## config.mk

```make
export PLATFORM = ihp-sg13g2
export DESIGN_NAME = dmem_sized
export DESIGN_NICKNAME = d
export VERILOG_FILES = /design/src/rtl/dmem_sized.sv
export SDC_FILE = /design/constraint.sdc
export NUM_CORES = 2
export LEC_CHECK = 0
export ABC_AREA = 1
export BUFFER_PORTS_ARGS = -buffer_cell sg13g2_buf_2
export CAP_MARGIN = 10
export CELL_PAD_IN_SITES_DETAIL_PLACEMENT = 1
export CELL_PAD_IN_SITES_GLOBAL_PLACEMENT = 1
export CORE_MARGIN = 20
export CORE_UTILIZATION = 46
export CTS_CLUSTER_SIZE = 4
export DETAILED_ROUTE_END_ITERATION = 12
export PLACE_DENSITY_LB_ADDON = 0.12
export SYNTH_ARGS = -nofsm -noshare
export SYNTH_HDL_FRONTEND = slang
export SYNTH_SLANG_ARGS = --single-unit
export TNS_END_PERCENT = 1
```

## constraint.sdc

```tcl
create_clock -name clk_i -period 1.6 [get_ports clk_i]
set_clock_uncertainty 0.15 [all_clocks]
set_input_delay 0.08 -clock clk_i [delete_from_list [all_inputs] [get_ports clk_i]]
set_output_delay 0.08 -clock clk_i [all_outputs]
set_load 0.02 [all_outputs]
```

## src/rtl/dmem_sized.sv

```systemverilog
// Byte-addressed little-endian data memory with sized loads/stores, sign/zero extension,
// misalignment detection and a configurable read latency exposed through ready_o.
module dmem_sized #(
    parameter int unsigned ADDR_W     = 8,
    parameter int unsigned RD_LATENCY = 1
) (
    input  logic              clk_i,
    input  logic              rst_i,
    input  logic [ADDR_W-1:0] addr_i,
    input  logic [31:0]       dato_i,
    input  logic              memwrite_i,
    input  logic              memread_i,
    input  logic [1:0]        size_i,
    input  logic              unsigned_i,
    output logic [31:0]       dato_o,
    output logic              ready_o,
    output logic              misalign_o
);

    localparam int unsigned Words   = 2 ** (ADDR_W - 2);
    localparam int unsigned CntInit = (RD_LATENCY >= 2) ? RD_LATENCY - 2 : 0;

    logic [31:0]       mem [Words];
    logic [ADDR_W-3:0] word_idx;
    logic [1:0]        byte_off;
    logic              misalign;
    logic              store_ok;
    logic              load_ok;
    logic              idle;
    logic [3:0]        byte_en;
    logic [31:0]       wdata;
    logic [31:0]       rword;
    logic [7:0]        byte_val;
    logic [15:0]       half_val;
    logic [31:0]       ext;

    assign word_idx = addr_i[ADDR_W-1:2];
    assign byte_off = addr_i[1:0];

    always_comb begin
        misalign = 1'b0;
        case (size_i)
            2'b00:   misalign = 1'b0;
            2'b01:   misalign = addr_i[0];
            2'b10:   misalign = |addr_i[1:0];
            default: misalign = 1'b1;
        endcase
    end

    assign misalign_o = misalign;
    assign store_ok   = memwrite_i & ~misalign;
    // A simultaneous store wins; the read side is dropped entirely.
    assign load_ok    = memread_i & ~memwrite_i & ~misalign;

    always_comb begin
        byte_en = 4'b0000;
        wdata   = dato_i;
        case (size_i)
            2'b00: begin
                byte_en           = 4'b0000;
                byte_en[byte_off] = 1'b1;
                wdata             = {4{dato_i[7:0]}};
            end
            2'b01: begin
                byte_en = addr_i[1] ? 4'b1100 : 4'b0011;
                wdata   = {2{dato_i[15:0]}};
            end
            2'b10: begin
                byte_en = 4'b1111;
                wdata   = dato_i;
            end
            default: begin
                byte_en = 4'b0000;
                wdata   = dato_i;
            end
        endcase
    end

    // Storage is deliberately left without reset.
    always_ff @(posedge clk_i) begin
        if (store_ok && idle) begin
            for (int k = 0; k < 4; k++) begin
                if (byte_en[k]) begin
                    mem[word_idx][8*k +: 8] <= wdata[8*k +: 8];
                end
            end
        end
    end

    assign rword    = mem[word_idx];
    assign byte_val = rword[8*byte_off +: 8];
    assign half_val = addr_i[1] ? rword[31:16] : rword[15:0];

    always_comb begin
        ext = rword;
        case (size_i)
            2'b00:   ext = unsigned_i ? {24'h0, byte_val} : {{24{byte_val[7]}}, byte_val};
            2'b01:   ext = unsigned_i ? {16'h0, half_val} : {{16{half_val[15]}}, half_val};
            default: ext = rword;
        endcase
    end

    if (RD_LATENCY == 0) begin : g_comb
        assign idle    = 1'b1;
        assign ready_o = 1'b1;
        assign dato_o  = load_ok ? ext : 32'h0;
    end else begin : g_fsm
        typedef enum logic [1:0] {StIdle, StWait, StDone} state_t;

        state_t      state_q, state_d;
        logic [2:0]  cnt_q, cnt_d;
        logic [31:0] rdata_q, rdata_d;

        always_ff @(posedge clk_i) begin
            if (rst_i) begin
                state_q <= StIdle;
                cnt_q   <= 3'd0;
                rdata_q <= 32'h0;
            end else begin
                state_q <= state_d;
                cnt_q   <= cnt_d;
                rdata_q <= rdata_d;
            end
        end

        always_comb begin
            state_d = state_q;
            cnt_d   = cnt_q;
            rdata_d = rdata_q;
            ready_o = 1'b1;
            dato_o  = 32'h0;
            case (state_q)
                StIdle: begin
                    if (load_ok) begin
                        ready_o = 1'b0;
                        rdata_d = ext;
                        state_d = (RD_LATENCY == 1) ? StDone : StWait;
                        cnt_d   = 3'(CntInit);
                    end
                end
                StWait: begin
                    ready_o = 1'b0;
                    if (cnt_q == 3'd0) begin
                        state_d = StDone;
                    end else begin
                        cnt_d = cnt_q - 3'd1;
                    end
                end
                StDone: begin
                    dato_o  = rdata_q;
                    state_d = StIdle;
                end
                default: state_d = StIdle;
            endcase
        end

        assign idle = (state_q == StIdle);
    end

endmodule

```

==> key figures <==
Worst setup path
  – Endpoint class of the critical path: register
  – Critical path's slowest cell: nor3_2
  – Worst Path Buf+Inv: 9
  – Crit path max fanout: 8
  – Worst EP required: 1.82 ns
  – Top delay family on crit path: simple AND/OR/NAND/NOR gates
  – Top cell by count, worst path: nor2_2
  – Startpoint Class: input port
  – Slowest stage delay, CP: approximately 0.14 ns
  – Crit path kind: in2reg
  – CP arrival: roughly 2.1 ns
  – CP Cell Sequence: buf_4, buf_8, buf_1, nor2_2, buf_1, buf_8, buf_2, nand3_1, buf_4, nand2_1, nor2_2, nand2_1, nand2_1, nand2_2, nor2_2, nand2_2, nand2b_1, nand2_2, nor2_2, nor3_2, buf_2, buf_8, nor3_2, nor2b_2

Power
  – Sw power: slightly below 0.03 W
  – Int Pwr: 0.142 W
  – Clock network fraction of design power: a little over half
  – Leakage: between 9000 and 10,000 nW
  – Peak VDD IR: a little over 30,000 uV
  – Flop pwr share: 43.3%
  – Overall Power: 0.171 W
  – Gate power share: 4.2%
  – Pwr/cell area: around 680 nW/um^2
  – Switching Share: between 15 and 20%

Timing
  – Worst-Margin Slew: approximately 0.4 ns
  – Slew Limit Fails: 0
  – Max-fanout violation count: 1
  – Minimum clock period: between 1.5 and 2 ns
  – Setup violations, final: roughly 1,400
  – Final Hold Viols: 0
  – Max-slew headroom: 84.0%
  – Final Cycle Share: 120%
  – RSZ-0062 raised after global routing: yes
  – Fmax: 522 MHz
  – Setup WS post-layout: -0.316 ns

CTS
  – Clk slew on worst S/H paths: about 0.020 ns
  – Worst-Skew Late Latency: around 0.50 ns
  – Root buffer cell: buf_16
  – CTS Buffer Depth: 4
  – TritonCTS clock tree: built
  – Clk sinks: ~2,100
  – Num CTS Buffers: 666
  – H-tree depth: 7

Die
  – DIE HEIGHT: between 600 and 700 um
  – Starting density of the core: a little under half
  – DIE WIDTH: about 660 um
  – Die area: 442,000 um^2
  – Row count: 164
  – Tapcells: 0
  – Core Area: about 390,000 um^2
  – I/O pin cnt: 81

Global route
  – Largest net degree at the start of global routing: 17
  – Vias in the first global route: ~94,000
  – Global Route Usage Sum: 15.8%
  – Total grt overflow: 0
  – Global-route wire length before repair: between 700,000 and 800,000 um
  – Initial antenna violation count: 4

Layout
  – Nets: 14,911
  – Syn-to-layout area delta: 40.5%
  – # fillers: around 24,000
  – Final Cell Area: approximately 250,000 um^2
  – # diodes: 0
  – Share of layout cells above drive strength 1: around 20%

Detailed routing
  – Detailed Route WL: approximately 560,000 um
  – Via count: approximately 92,000
  – DRC errors left: 0
  – Routed wire per std cell: between 30 and 40 um
  – Post-DRT Antenna Nets: 0
  – Iter 0 DRT Violations: around 6,200
  – DR vias/cell: 6.17
  – Initial DRT Pass Iterations: 5

Logic synthesis
  – Warnings from Yosys: 1
  – Syn Area/Cell: 17.7 um^2
  – Synthesized flop and latch total: 2,081
  – Post-Syn Instances: 10,147
  – Cell Area, Synth: between 150,000 and 200,000 um^2
  – Synth cell types: 34
  – Sequential cell area fraction in the yosys report: 56.8%

Place
  – PortBufs: 80
  – Detailed Place HPWL: approximately 410,000 um
  – Final GP Congestion: 0.500
  – Pre-CTS WS: -1.28 ns
  – Placed Area: about 210,000 um^2

Worst hold path
  – Hold Path Class: reg2reg

Outcome
  – Failing checks: fanout limit, setup timing
  – Status: complete, but fails checks

Flow run
  – Max Cap Violations: 0
[metrics by stage]
step	hold WS [ns]	util (%)	setup TNS (ns)	cells
3_5_place_dp	0.128	55.4	-1017.29	14072
3_3_place_gp	0.125	55.4	-929.76	14069
6_report	0.134	65.2	-75.38	14927
4_1_cts	0.00691	64.6	-110.57	14886
2_1_floorplan	0.115	-	-0.000486	12227
5_1_grt	0.0259	65.2	-30.18	14927
[what timing repair did]
action,4_1_cts,5_1_grt
resized for setup,228,356
hold endpoints to repair,1589,5
pin swaps,65,151
endpoints found under the setup margin,746,2101
hold buffers,57,1
setup buffers,31,62
[logic make-up after synthesis]
group           count (synthesis)  synth area share (%)
simple gates                 3852                  16.7
compound gates               3018                  16.1
flops                        2081                  56.8
buf+inv                      1195                  10.4
other cells                     1               0.00404
[sequential cells by signal, summed over array words and instances (netlist names)]
signal and flops:
g_fsm.state_q 1, mem 2048, g_fsm.rdata_q 32
[layout make-up]
class / instances / area, um^2 / area share (%)
Tie cell: 2081 / 15100 / 5.98
Inverter: 110 / 673 / 0.267
Sequential cell: 2081 / 102000 / 40.4
Multi-Input combinational cell: 6870 / 59900 / 23.7
Clock inverter: 2 / 12.7 / 0.00503
Timing Repair Buffer: 3054 / 41800 / 16.5
Clock buffer: 729 / 33100 / 13.1
[metal layers]
metal | wire [um] | track usage, % | vias to the layer above
Metal4 | 34600 | 1.55 | 81
Metal3 | 236000 | 24.2 | 3220
Metal2 | 292000 | 38.7 | 45053
Metal5 | 780 | 0 | -
Metal1 | - | - | 43760
[power groups by stage]
stage	clock network [W]	logic (W)	registers (W)
2_1_floorplan	0	0.00326	0.0742
3_3_place_gp	0	0.00630	0.0744
3_5_place_dp	0	0.00648	0.0745
4_1_cts	0.0894	0.00681	0.0741
5_1_grt	0.0920	0.00782	0.0742
6_report	0.0898	0.00726	0.0741
[Yosys cell counts (all sizes together)]
cell / instances / area share (%)
nand2: 3141 / 13
o21ai: 2111 / 11
dfrbpq: 2081 / 57
buf: 1085 / 10
a22oi: 807 / 4.9
nand4: 197 / 1.2
nor2: 182 / 0.79
inv: 110 / 0.37
and2: 99 / 0.50
nand3: 90 / 0.45
a21oi: 82 / 0.43
nor3: 73 / 0.51
nor2b: 57 / 0.34
a221oi: 16 / 0.13
and4: 4 / 0.032
nor4: 4 / 0.024
a21o: 2 / 0.014
nand2b: 2 / 0.010
or2: 2 / 0.010
nand3b: 1 / 0.0071
tiehi: 1 / 0.0040
[worst reg2reg max path: cells and delay by family, from the launching register on]
family	cells	stage delay, ns
flip-flops	1	0.23
buffers and inverters	2	0.25
AND/OR/NAND/NOR	14	1.11
[path summary, 6_finish.rpt]
kind / startpoint / end / slack [ns] / cells after the start
setup / recovery: addr_i[3] / g_fsm.rdata_q[29] / -0.32 / 24
hold / removal: mem[63][14] / mem[63][14] / 0.13 / 2
setup reg to reg: mem[37][23] / g_fsm.rdata_q[29] / -0.26 / 16
hold reg to reg: mem[63][14] / mem[63][14] / 0.13 / 2
[cells in the final DEF (no fill, tap or decap), drive strengths merged, types with 90 or more instances in the layout]
cell type / Yosys / routed
a22oi: 807 / 807
and2: 99 / 99
buf: 1085 / 3730
dfrbpq: 2081 / 2081
inv: 110 / 112
nand2: 3141 / 3141
nand3: 90 / 90
nand4: 197 / 197
nor2: 182 / 182
o21ai: 2111 / 2111
tiehi: 1 / 2081
No activity file was read; power rests on OpenSTA's default activity.
